`config.mk`:
```
export PLATFORM = ihp-sg13g2
export DESIGN_NAME = mem_arbiter
export DESIGN_NICKNAME = d
export VERILOG_FILES = /design/src/rtl/mem_arbiter.sv
export SDC_FILE = /design/constraint.sdc
export NUM_CORES = 1
export LEC_CHECK = 0
export ABC_AREA = 1
export BUFFER_PORTS_ARGS = -buffer_cell sg13g2_buf_4
export CORE_UTILIZATION = 38
export CTS_BUF_LIST = sg13g2_buf_4 sg13g2_buf_8
export DETAILED_ROUTE_END_ITERATION = 7
export PLACE_DENSITY = 0.94
export SYNTH_ARGS = -nofsm -noshare
export SYNTH_HDL_FRONTEND = slang
export SYNTH_SLANG_ARGS = --single-unit
```
`constraint.sdc`:
```
create_clock -name clk -period 1.81 [get_ports clk]
set_clock_uncertainty 0.15 [all_clocks]
set_input_delay 0 -clock clk [delete_from_list [all_inputs] [get_ports clk]]
set_output_delay 0 -clock clk [all_outputs]
set_load 0.005 [all_outputs]
```
`src/rtl/mem_arbiter.sv`:
```
// Two-port arbiter for the shared 20-bit work RAM and the hardware register window.
// Port 0 (core) has fixed priority; port 1 (loader/DMA) has a starvation guard and a bounded lock.
module mem_arbiter #(
    parameter int AW       = 16,
    parameter int DW       = 20,
    parameter int MAX_WAIT = 7,
    parameter int MAX_LOCK = 32
) (
    input  logic          clk,
    input  logic          reset_n,
    input  logic          p0_req,
    input  logic          p0_we,
    input  logic [AW-1:0] p0_addr,
    input  logic [DW-1:0] p0_wdata,
    output logic          p0_gnt,
    output logic          p0_rvalid,
    input  logic          p1_req,
    input  logic          p1_we,
    input  logic          p1_lock,
    input  logic [AW-1:0] p1_addr,
    input  logic [DW-1:0] p1_wdata,
    output logic          p1_gnt,
    output logic          p1_rvalid,
    output logic [DW-1:0] rdata,
    output logic [AW-1:0] mem_addr,
    output logic [DW-1:0] mem_wdata,
    output logic          mem_we,
    input  logic [DW-1:0] mem_rdata,
    output logic [6:0]    reg_index,
    output logic          reg_read,
    output logic          reg_write,
    output logic [15:0]   reg_wdata,
    input  logic [15:0]   reg_rdata
);

    localparam int WW = $clog2(MAX_WAIT + 1);
    localparam int LW = $clog2(MAX_LOCK + 2);

    typedef enum logic [1:0] {ARB, LOCKED, COOLDOWN} state_t;

    state_t         r_state, w_next;
    logic [WW-1:0]  r_wait_cnt;
    logic [LW-1:0]  r_lock_cnt;
    logic           r_rvalid;
    logic           r_resp_port;
    logic           r_resp_hit;

    logic           w_gnt0, w_gnt1, w_gnt, w_we, w_win;
    logic [AW-1:0]  w_addr;
    logic [DW-1:0]  w_wdata;

    // State register
    always_ff @(posedge clk or negedge reset_n) begin
        if (!reset_n) r_state <= ARB;
        else          r_state <= w_next;
    end

    // Next-state logic
    always_comb begin
        w_next = r_state;
        case (r_state)
            ARB:      if (w_gnt1 && p1_lock) w_next = LOCKED;
            LOCKED: begin
                if (!p1_lock)                            w_next = ARB;
                else if (r_lock_cnt == LW'(MAX_LOCK))    w_next = COOLDOWN;
            end
            COOLDOWN: w_next = ARB;
            default:  w_next = ARB;
        endcase
    end

    // Grant logic; gated by reset_n so nothing is granted while reset is held
    always_comb begin
        w_gnt0 = 1'b0;
        w_gnt1 = 1'b0;
        if (reset_n) begin
            case (r_state)
                ARB: begin
                    if (p1_req && (!p0_req || r_wait_cnt == WW'(MAX_WAIT))) w_gnt1 = 1'b1;
                    else                                                    w_gnt0 = p0_req;
                end
                LOCKED:   w_gnt1 = p1_req;
                COOLDOWN: begin
                    w_gnt0 = p0_req;
                    w_gnt1 = p1_req && !p0_req;
                end
                default: ;
            endcase
        end
    end

    always_ff @(posedge clk or negedge reset_n) begin
        if (!reset_n) begin
            r_wait_cnt <= '0;
            r_lock_cnt <= '0;
        end else begin
            if (r_state == LOCKED || w_gnt1 || !p1_req) r_wait_cnt <= '0;
            else if (r_wait_cnt != WW'(MAX_WAIT))       r_wait_cnt <= r_wait_cnt + 1'b1;

            if (r_state == LOCKED)     r_lock_cnt <= r_lock_cnt + 1'b1;
            else if (w_next == LOCKED) r_lock_cnt <= LW'(1);
            else                       r_lock_cnt <= '0;
        end
    end

    // Granted-port datapath mux; all zero on an idle bus cycle
    always_comb begin
        w_addr  = '0;
        w_wdata = '0;
        w_we    = 1'b0;
        if (w_gnt0) begin
            w_addr  = p0_addr;
            w_wdata = p0_wdata;
            w_we    = p0_we;
        end else if (w_gnt1) begin
            w_addr  = p1_addr;
            w_wdata = p1_wdata;
            w_we    = p1_we;
        end
    end

    assign w_gnt = w_gnt0 | w_gnt1;
    assign w_win = w_gnt && (w_addr[AW-1:7] == {(AW-7){1'b1}});

    assign p0_gnt    = w_gnt0;
    assign p1_gnt    = w_gnt1;
    assign mem_addr  = w_addr;
    assign mem_wdata = w_wdata;
    assign mem_we    = w_gnt && w_we && !w_win;
    assign reg_index = w_addr[6:0];
    assign reg_read  = w_win;
    assign reg_write = w_win && w_we;
    assign reg_wdata = w_wdata[15:0];

    // Response tracking: one outstanding read, tagged with owner port and window hit
    always_ff @(posedge clk or negedge reset_n) begin
        if (!reset_n) begin
            r_rvalid    <= 1'b0;
            r_resp_port <= 1'b0;
            r_resp_hit  <= 1'b0;
        end else begin
            r_rvalid <= w_gnt && !w_we;
            if (w_gnt && !w_we) begin
                r_resp_port <= w_gnt1;
                r_resp_hit  <= w_win;
            end
        end
    end

    assign p0_rvalid = r_rvalid && !r_resp_port;
    assign p1_rvalid = r_rvalid &&  r_resp_port;

    always_comb begin
        rdata = '0;
        if (r_rvalid) rdata = r_resp_hit ? {{(DW-16){1'b0}}, reg_rdata} : mem_rdata;
    end

endmodule

```
Word-level counts from Yosys, hierarchy flattened
Cells that the tools add are included.
Widths: inputs -> output; s select.
- flip-flop bits (word level): 14
- latch bits: 0
- bits in writable memories: 0
- ROM bits: 0
- input bits: 115
- output and inout port bits: 86
- logic and storage cells: 58
- memories kept: 0
- $add $sub $neg: 2
- $mul: 0
- divide/modulo/power cells: 0
- $lt $le $gt $ge: 0
- equality and inequality tests: 7
- shifts and indexed selects: 0
- muxes and demuxes: 22
- bitwise gates (word level): 1
- reductions and logical operators: 20
- operators with widths (kind ; number):
    $mux 20 ; 4
    $mux 16 ; 2
    $logic_and 1x1->1 ; 10
    $eq 9x9->1 const B ; 1
    $mux 1 ; 7
    $add 6x1->6 const B ; 1
    $eq 6x6->1 const B ; 1
    $mux 2 ; 3
    $mux 3 ; 2
    $mux 6 ; 1
    $logic_not 1->1 ; 5
    $eq 2x1->1 const B ; 2
    $pmux 2 s2 ; 1
    $add 3x1->3 const B ; 1
    $eq 3x3->1 const B ; 1
    $logic_or 1x1->1 ; 3
    $ne 3x3->1 const B ; 1
    $pmux 1 s3 ; 1
    $eq 2x2->1 const B ; 1
    $logic_not 2->1 ; 1
    $pmux 1 s2 ; 1
    $reduce_bool 2->1 ; 1
    $or 1x1->1 ; 1

Depth between registers and ports, before layout
Gate-level depths: netlist of run 1.
- depth in word-level cells: 12
- mapped depth: 12
- gate-level depth less buffers: 11

Least setup slack after synthesis of run 1
No wires, ideal clock.
- path type: reg-to-reg
- start point: reg r_wait_cnt[0]
- end point: reg r_resp_hit
- setup time: 119 ps
- arrival time: 994 ps
- data required time: 1541 ps
- path slack: 547 ps
- cell stages (with the launch flop): 11
- buffers on the path: 1
- period minus slack after synthesis: 1263 ps
- path through: dfrbpq_1 > nand3_1 > nand2_1 > nand3_1 > and2_1 > buf_4 > nand2_1 > o21ai_1 > nor2_1 > nand4_1 > nand2_1
- longest elaborated chain between the ends: 10
- elaborated cells between the ends (all ways): 18
- those cells by class: eq/ne: 2; mux: 10; bitwise: 1; reduce/logical: 5
- RTL lines (element ; line ; RTL):
    from (decl) ; 42 ; logic [WW-1:0] r_wait_cnt;
    from (signal assigned) ; 98 ; else if (r_wait_cnt != WW'(MAX_WAIT)) r_wait_cnt <= r_wait_cnt + 1'b1;
    $eq 3x3->1 (*) ; 79 ; if (p1_req && (!p0_req || r_wait_cnt == WW'(MAX_WAIT))) w_gnt1 = 1'b1;
    $logic_or 1x1->1 (*) ; 79 ;
    $logic_and 1x1->1 (*) ; 79 ;
    $mux 1 ; 79 ;
    $pmux 1 s3 ; 77 ; case (r_state)
    $mux 1 ; 76 ; if (reset_n) begin
    $mux 16 or $mux 1 (tied branches) ; 115 ; end else if (w_gnt1) begin
    $mux 16 or $mux 1 (tied branches) ; 111 ; if (w_gnt0) begin
    $eq 9x9->1 or $logic_not 1->1 (tied branches) ; 123, 143 ;
    $logic_and 1x1->1, on equally long branches ; 123, 143 ;
    to (signal assigned) ; 145 ; r_resp_hit <= w_win;
    to (decl) ; 46 ; logic r_resp_hit;
Mark *: on every way between the ends. The rest lies on a longest branch, timed or not.
A chain may end at the register's enable or synchronous reset.

Worst setup path in the final report of run 1
- start point: reg r_state[0]
- end point: out reg_write
- longest elaborated chain between the ends: 8
- elaborated cells between the ends (all ways): 15
- those cells by class: eq/ne: 3; mux: 8; bitwise: 1; reduce/logical: 3
- RTL lines (element ; line ; RTL):
    from (decl) ; 41 ; state_t r_state, w_next;
    from (signal assigned) ; 55 ; else r_state <= w_next;
    $eq 2x2->1, or another cell as far along ; 77 ;
    $pmux 1 s3 ; 77 ;
    $mux 1 ; 76 ;
    $mux 16 ; 115 ;
    $mux 16 ; 111 ;
    $eq 9x9->1 ; 123 ; assign w_win = w_gnt && (w_addr[AW-1:7] == {(AW-7){1'b1}});
    $logic_and 1x1->1 ; 123 ;
    $logic_and 1x1->1 (*) ; 132 ; assign reg_write = w_win && w_we;
    to (decl) ; 31 ; output logic reg_write,
Marks and branches as above.

==> results.yml, run 1 <==
pwr:
  vdd_drop_max_v: 0.000973
  p_leak_nw: 156
  p_per_area_mw_per_mm2: 174
routing:
  dr.first_iter.drc_count: 116
  drt_pass1_iterations: 4
  via_count: 2392
  viasPerCell: 4.99
  wl_metal3_mm: 6.50
  drc_errors: 0
  wl_metal4_um: 386
  postRouteAntennaNets: 0
  wl_metal2_mm: 5.33
  topRoutingLayerUsed: "Metal4"
  routed_wire_length_per_instance_um: 25.5
  finalWirelength_mm: 12.2
die:
  io_pins: 201
  rows: 22
  chipHeight_um: 121
  die_x_um: 121
  coreArea_mm2: 0.00711
  floorplan.die_area_mm2: 0.0146
  start_util: 0.394
  nWellTaps: 0
logic_synthesis:
  yosys_warnings: 1
  synth_seq_cells: 14
  yosysUniqueCellTypes: 19
  avgSynthCellArea_um2: 9.78
  yosys.area.top_type: "dfrbpq_1"
  yosysSeqAreaShare: 0.245
  netlist_instances: 286
  synth_area_leaders: "dfrbpq_1 25%, o21ai_1 16%, nand2_1 15%"
  synth_fp_nets: 401
  syn-cell-area_mm2: 0.00280
  synth_top_area_share: 0.245
timing:
  post-route-period-util: 0.928
  fmax_mhz: 596
  drv_fanout: 0
  hold_ws_ns: 0.00480
  tightest_slew_ns: 0.212
  setup_viol: 0
  slew_violations: 0
  finalHoldViolations: 0
  worst_slack_ns: 0.131
  period_minus_slack_ns: 1.68
  slew_headroom: 0.916
layout:
  diodes: 0
  nFillCells: 301
  drive_gt1_frac: 0.447
  final_nets: 596
  mostFrequentLayoutCell: "buf_4"
  regArea_um2: 689
  area_growth_pct: 104
  multi_input_area_mm2: 0.00151
  layout_common_cells: "203 x buf_4, 58 x nand2_1, 58 x inv_1, 49 x o21ai_1"
setup_path:
  cp_common_cell: "nand2_1"
  timing_worst_setup_path_type: "register to primary output"
  path_buf_inv: 3
  crit_family: "simple AND/OR/NAND/NOR gates"
  critPathMaxStageDelay_ns: 0.20
  critical_path.max_fanout: 7
  worstPathRequired_ns: 1.66
  cp-end-kind: "primary output"
  critPathSlowestCell: "dfrbpq_1"
  crit_chain: "inv_1 -> nand2_1 -> nor2b_2 -> and2_2 -> buf_2 -> nand2_1 -> nand2_1 -> nand2_1 -> nor2_1 -> nand3_1 -> nor2_1 -> buf_4"
  arrival_ns: 1.53
  critPathLaunchType: "register"
placement:
  pre_cts_ws_ns: 0.203
  gp_congestion: 0.640
  port_buffers: 200
  dp.final_hpwl_mm: 11.2
grt:
  grt_start_max_net_pins: 9
  overflow: 0
  grtUsageTotal: 0.112
  antenna_found_initial: 0
  grt_pass1_wl_mm: 17.7
  first_global_vias: 2429
clocking:
  numCtsBuffers: 3
  clock_latency_ns: 0.18
  clk_pin_slew_worst_paths_ns: 0.05
  cts-htree-levels: 1
  cts_tree: "built"
  cts_buffer_depth: 2
  cts_num_sinks: 14
  cts-root-buf: "buf_4"
outcome:
  status: "finished clean"
min_path:
  holdCritPathClass: "input pin to register"
flow_run:
  cap_violations: 0
cell families after synthesis:
| group | share of synthesized area |
|---|---|
| AOI/OAI and AO/OA | 0.227 |
| xor gates and xnor gates | 0.0104 |
| buffers and inverters | 0.217 |
| DFF | 0.245 |
| and+or+nand+nor | 0.300 |
layer usage:
layer | up-vias | GRT usage
Metal1 | 1274 | -
Metal2 | 1041 | 0.251
Metal3 | 77 | 0.199
Metal4 | 0 | 0.00262
Metal5 | - | 0
worst paths after layout:
check                         startpoint            end  slack, ns  cells after the start
max in group asynchronous        reset_n     r_resp_hit       1.14                      3
min reg2reg                r_wait_cnt[0]  r_wait_cnt[0]       0.15                      1
max                           r_state[0]      reg_write       0.13                     12
max reg2reg                r_wait_cnt[1]     r_resp_hit       0.33                     10
min                                p1_we    r_resp_port      0.005                      4
min in group asynchronous        reset_n  r_wait_cnt[1]       0.10                      2
timing repair:
| item | 4_1_cts | 5_1_grt |
|---|---|---|
| hold endpoints to repair | 8 | 0 |
| setup buffers | 0 | 4 |
| resized for setup | 1 | 8 |
| pin swaps | 0 | 5 |
| endpoints found under the setup margin | 2 | 13 |
| hold buffers | 3 | 0 |
stage by stage:
step / instances / instance area [µm²] / power [W] / TNS (ns) / utilization
after detailed placement: 469 / 5560 / 0.000863 / 0 / 0.782
after CTS: 475 / 5650 / 0.000992 / 0 / 0.796
after floorplan: 286 / 2800 / 0.000565 / 0 / -
after global placement: 469 / 5560 / 0.000852 / 0 / 0.782
final: 479 / 5700 / 0.000994 / 0 / 0.802
after global routing: 479 / 5700 / 0.00104 / -0.0307 / 0.802
sequential cells by signal, indices dropped and copies added (netlist names):
name	flops
r_lock_cnt	6
r_wait_cnt	3
r_state	2
r_resp_hit	1
r_resp_port	1
r_rvalid	1
worst register-to-register path: cells and delay by family (launching register included):
kind	cells	stage delay (ns)
simple gates	8	0.83
flops	1	0.20
buf+inv	1	0.10
compound gates	1	0.09
where the power goes:
part | internal, W | total [W] | switching, W
Clock | 0.0000613 | 0.000126 | 0.0000648
Combinational | 0.000265 | 0.000419 | 0.000153
Sequential | 0.000439 | 0.000449 | 0.00000991
Yosys cell counts:
| master | number |
|---|---|
| and2_1 | 1 |
| a21oi_1 | 21 |
| nor2b_1 | 4 |
| nand2_1 | 58 |
| o21ai_1 | 49 |
| buf_2 | 2 |
| nand4_1 | 1 |
| dfrbpq_1 | 14 |
| buf_1 | 33 |
| inv_1 | 59 |
| nor4_1 | 1 |
| nand2_2 | 2 |
| nor3_1 | 4 |
| xor2_1 | 1 |
| nor2_1 | 11 |
| and3_1 | 4 |
| xnor2_1 | 1 |
| buf_4 | 2 |
| nand3_1 | 18 |
area by class of cell:
cell class | instances | share of cell area
Inverter | 59 | 0.0567
Timing Repair Buffer | 227 | 0.549
Multi-Input combinational cell | 176 | 0.265
Sequential cell | 14 | 0.121
Clock buffer | 3 | 0.00764
(Power assumes the default switching activity.)
==> run 2: changes to the inputs <==
--- a/config.mk
+++ b/config.mk
@@ -11,6 +11,7 @@
 export CTS_BUF_LIST = sg13g2_buf_4 sg13g2_buf_8
 export DETAILED_ROUTE_END_ITERATION = 7
 export PLACE_DENSITY = 0.94
+export RECOVER_POWER = 100
 export SYNTH_ARGS = -nofsm -noshare
 export SYNTH_HDL_FRONTEND = slang
 export SYNTH_SLANG_ARGS = --single-unit
==> run 2 against run 1 <==
Non-clock buffer count did not move. Clock-buffer cell count unchanged. Via count up 1.2%. Hold slack improved by 0.00083 ns. Sequential cell count is the same. Clock power barely moved. Critical path depth unchanged. Setup slack gained 0.0094 ns. Sequential power hardly changed. Total power decreased by 1.3%.
==> results.yml, run 2 (same netlist as run 1, synthesis figures left out) <==
routing:
  drt_pass1_iterations: 4
  finalWirelength_mm: 12.3
  postRouteAntennaNets: 0
  viasPerCell: 5.05
  dr.first_iter.drc_count: 118
  via_count: 2420
  drc_errors: 0
  routed_wire_length_per_instance_um: 25.6
layout:
  fin_util: 0.801
  nFillCells: 303
  largest_reg_flops: 6
  top_register: "r_lock_cnt"
  drive_gt1_frac: 0.374
  regArea_um2: 689
  diodes: 0
  area_growth_pct: 103
  reg_top3: "r_lock_cnt x6, r_wait_cnt x3, r_state x2"
  layout_common_cells: "169 x buf_4, 59 x nand2_1, 58 x inv_1, 49 x o21ai_1, 33 x dlygate4sd2_1"
  final_cell_area_mm2: 0.00569
  mostFrequentLayoutCell: "buf_4"
  final_nets: 596
  multi_input_area_mm2: 0.00151
outcome:
  status: "finished clean"
die:
  floorplan.die_area_mm2: 0.0146
  coreArea_mm2: 0.00711
  die_x_um: 121
  start_util: 0.394
  chipHeight_um: 121
  rows: 22
  nWellTaps: 0
  io_pins: 201
clocking:
  cts_tree: "built"
  cts_num_sinks: 14
  cts_buffer_depth: 2
  clk_pin_slew_worst_paths_ns: 0.05
  numCtsBuffers: 3
  cts-htree-levels: 1
  clock_latency_ns: 0.18
  cts-root-buf: "buf_4"
min_path:
  holdCritPathClass: "input pin to register"
setup_path:
  timing_worst_setup_path_type: "register to primary output"
  worstPathRequired_ns: 1.66
  cp-end-kind: "primary output"
  arrival_ns: 1.52
  critical_path.max_fanout: 7
  critPathLaunchType: "register"
timing:
  setup_viol: 0
  slew_violations: 0
  slew_headroom: 0.916
  post-route-period-util: 0.922
  worst_slack_ns: 0.140
  fmax_mhz: 599
  finalHoldViolations: 0
  drv_fanout: 0
  tightest_slew_ns: 0.211
  period_minus_slack_ns: 1.67
grt:
  top_usage_layer: "Metal2"
  grt_use_metal3: 0.199
  grt_pass1_wl_mm: 17.7
  overflow: 0
  metal4_usage: 0.00262
  antenna_found_initial: 0
  grtUsageTotal: 0.112
  first_global_vias: 2429
  grt_start_max_net_pins: 9
  metal2_usage: 0.251
placement:
  gp_congestion: 0.640
  pre_cts_ws_ns: 0.203
  dp.final_hpwl_mm: 11.2
  postPlaceCellArea_mm2: 0.00556
  port_buffers: 200
pwr:
  p_per_area_mw_per_mm2: 172
  vdd_drop_max_v: 0.000947
  p_leak_nw: 150
flow_run:
  cap_violations: 0
==> run 2: layer usage <==
layer | up-vias | routed length (µm)
Metal3 | 77 | 6470
Metal1 | 1270 | -
Metal5 | - | 0
Metal2 | 1073 | 5410
Metal4 | 0 | 393
==> run 2: area by class of cell <==
class / instances / area share
clock buffer: 3 / 0.00765
timing repair buffer: 227 / 0.549
multi-input combinational: 176 / 0.265
inverter: 59 / 0.0568
sequential: 14 / 0.121
==> run 2: through the flow <==
stage / std cells / TNS [ns] / hold WS [ns] / power [W]
6_report: 479 / 0 / 0.00563 / 0.000981
5_1_grt: 479 / -0.0405 / 0.0254 / 0.00103
4_1_cts: 475 / 0 / 0.00533 / 0.000992
3_5_place_dp: 469 / 0 / 0.0172 / 0.000863
3_3_place_gp: 469 / 0 / 0.00963 / 0.000852
2_1_floorplan: 286 / 0 / -0.0796 / 0.000565
==> run 2: what timing repair did <==
| item | CTS | global route |
|---|---|---|
| hold endpoints to repair | 8 | 0 |
| pin swaps | 0 | 5 |
| setup buffers | 0 | 4 |
| resized for setup | 1 | 8 |
| hold buffers | 3 | 0 |
| setup endpoints to repair | 2 | 13 |
==> run 2: power breakdown <==
part / internal [W] / switching [W]
Clock: 0.0000613 / 0.0000646
Combinational: 0.000256 / 0.000149
Sequential: 0.000439 / 0.0000101
Total: 0.000757 / 0.000224
==> run 2: critical path: stages (launching register included) <==
cell	delay, ns
dfrbpq_1	0.20
inv_1	0.06
nand2_1	0.10
nor2b_2	0.11
and2_2	0.13
buf_2	0.11
nand2_1	0.07
nand2_1	0.06
nand2_1	0.06
nor2_1	0.09
nand3_1	0.16
nor2_1	0.10
buf_4	0.11
==> run 2: final timing paths <==
| kind | from | end | slack (ns) | cells past startpoint |
|---|---|---|---|---|
| min in group asynchronous | reset_n | r_wait_cnt[1] | 0.13 | 2 |
| worst min-delay path | p1_we | r_resp_port | 0.006 | 4 |
| worst max register to register | r_wait_cnt[1] | r_resp_port | 0.31 | 11 |
| max in group asynchronous | reset_n | r_resp_hit | 1.11 | 3 |
| worst min register to register | r_wait_cnt[0] | r_wait_cnt[0] | 0.15 | 1 |
| worst max-delay path | r_state[0] | reg_write | 0.14 | 12 |
==> run 3: changes to the inputs <==
--- a/config.mk
+++ b/config.mk
@@ -9,8 +9,9 @@
 export BUFFER_PORTS_ARGS = -buffer_cell sg13g2_buf_4
 export CORE_UTILIZATION = 38
 export CTS_BUF_LIST = sg13g2_buf_4 sg13g2_buf_8
+export CTS_CLUSTER_DIAMETER = 30
 export DETAILED_ROUTE_END_ITERATION = 7
-export PLACE_DENSITY = 0.94
+export PLACE_DENSITY = 0.84
 export RECOVER_POWER = 100
 export SYNTH_ARGS = -nofsm -noshare
 export SYNTH_HDL_FRONTEND = slang
==> run 3 against run 2 <==
Hold slack worse by 0.0026 ns. Sequential power about the same. Combinational power barely moved. Register-to-register slack got worse by 0.05 ns. Highest routed layer unchanged. Global-route usage increased by 0.43 points. Sequential share of layout area shrank 0.051 points.
==> results.yml, run 3 (same netlist as run 1, synthesis figures left out) <==
grt:
  overflow: 0
  first_global_vias: 2399
  grt_pass1_wl_mm: 18.2
  grtUsageTotal: 0.116
  antenna_found_initial: 0
  grt_start_max_net_pins: 9
layout:
  final_nets: 594
  layout_common_cells: "173 x buf_4, 59 x inv_1, 56 x nand2_1, 49 x o21ai_1, 24 x dlygate4sd2_1"
  drive_gt1_frac: 0.384
  mostFrequentLayoutCell: "buf_4"
  largest_reg_flops: 6
  final_cell_area_mm2: 0.00570
  reg_top3: "r_lock_cnt x6, r_wait_cnt x3, r_state x2"
  area_growth_pct: 104
  instances_no_fill: 477
  diodes: 0
  top_register: "r_lock_cnt"
routing:
  finalWirelength_mm: 12.5
  dr.first_iter.drc_count: 113
  postRouteAntennaNets: 0
  drc_errors: 0
  viasPerCell: 4.84
  drt_pass1_iterations: 4
  routed_wire_length_per_instance_um: 26.2
  via_count: 2310
die:
  coreArea_mm2: 0.00711
  io_pins: 201
  chipHeight_um: 121
  nWellTaps: 0
  floorplan.die_area_mm2: 0.0146
  start_util: 0.394
  die_x_um: 121
  rows: 22
setup_path:
  rr_worst_depth: 10
  endpoint: "mem_addr[3]"
  critPathMaxStageDelay_ns: 0.21
  startpoint: "r_wait_cnt[1]"
  critical_path.max_fanout: 8
  timing.rr.start: "r_wait_cnt[1]"
  timing_worst_setup_path_type: "register to primary output"
  r2r-end: "r_resp_hit"
  crit_chain: "nand3_1 -> nand2_2 -> nand3_1 -> nand2_2 -> nand2_2 -> buf_1 -> buf_1 -> o21ai_1 -> buf_4"
  critPathSlowestCell: "dfrbpq_1"
  arrival_ns: 1.51
  regToRegSetupSlack_ns: 0.26
  critPathLaunchType: "register"
  cp_common_cell: "nand2_2"
  cp-end-kind: "primary output"
  worstPathRequired_ns: 1.66
clocking:
  cts-root-buf: "buf_4"
  cts-htree-levels: 1
  numCtsBuffers: 3
  clock_latency_ns: 0.17
  cts_num_sinks: 14
  cts_tree: "built"
  cts_buffer_depth: 2
  clk_pin_slew_worst_paths_ns: 0.05
timing:
  setup_viol: 0
  hold_ws_ns: 0.00304
  drv_fanout: 0
  setup-tns-final_ns: 0
  fmax_mhz: 603
  slew_headroom: 0.906
  rsz0062_at_grt: "false"
  worst_slack_ns: 0.152
  post-route-period-util: 0.916
  finalHoldViolations: 0
  period_minus_slack_ns: 1.66
  slew_violations: 0
  tightest_slew_ns: 0.235
pwr:
  seqPwrFrac: 0.459
  p_leak_nw: 146
  vdd_drop_max_v: 0.00161
  p_switching_w: 0.000221
  clockPowerShare: 0.124
  p_int_w: 0.000757
  p_sw_frac: 0.226
  p_per_area_mw_per_mm2: 172
  pwr-share-comb: 0.417
placement:
  dp.final_hpwl_mm: 11.5
  dp_cells: 469
  port_buffers: 200
  pre_cts_ws_ns: 0.249
  postPlaceCellArea_mm2: 0.00556
  gp_congestion: 0.642
flow_run:
  cap_violations: 0
min_path:
  holdCritPathClass: "input pin to register"
outcome:
  status: "finished clean"
## run 3: what timing repair did
item	CTS	global route
setup buffers	0	1
gates resized for setup	0	11
endpoints found under the hold margin	9	0
hold buffers	4	0
endpoints found under the setup margin	0	17
## run 3: layout make-up
cell class / instances / area (µm²)
repair buffers: 225 / 3120
fillers: 320 / 1410
inverters: 59 / 321
flip-flops and latches: 14 / 688
multi-input cells: 176 / 1520
clock buffers: 3 / 43.5
## run 3: power groups by stage
stage / combinational [W] / clock [W] / sequential (W)
2_1_floorplan: 0.000115 / 0 / 0.000450
3_3_place_gp: 0.000401 / 0 / 0.000453
3_5_place_dp: 0.000410 / 0 / 0.000454
4_1_cts: 0.000417 / 0.000124 / 0.000448
5_1_grt: 0.000440 / 0.000133 / 0.000451
6_report: 0.000408 / 0.000121 / 0.000449
## run 3: worst min-delay path by stage
stage	endpoint	cells past startpoint	from
after floorplan	rdata[16]	1	mem_rdata[16]
after global placement	r_state[1]	3	p1_lock
after detailed placement	r_state[1]	3	p1_lock
after CTS	r_resp_port	4	p1_we
after global routing	r_resp_port	4	p1_we
final	r_resp_port	4	p1_we
## run 3: through the flow
step / total power, W / utilization
global route: 0.00102 / 0.802
floorplan: 0.000565 / -
finish: 0.000978 / 0.802
CTS: 0.000989 / 0.798
global placement: 0.000854 / 0.782
detailed placement: 0.000864 / 0.782
## run 3: per-layer routing
layer | share of wire | GRT usage | wire length (µm)
Metal5 | 0 | 0 | 0
Metal4 | 0.023 | 0.00393 | 289
Metal3 | 0.51 | 0.202 | 6400
Metal2 | 0.46 | 0.266 | 5790
## run 3: worst max-delay path: cells and delay by family, from the launching register on
kind	cells	cell delay [ns]
flops	1	0.21
buf+inv	3	0.47
compound gates	1	0.20
simple gates	5	0.46
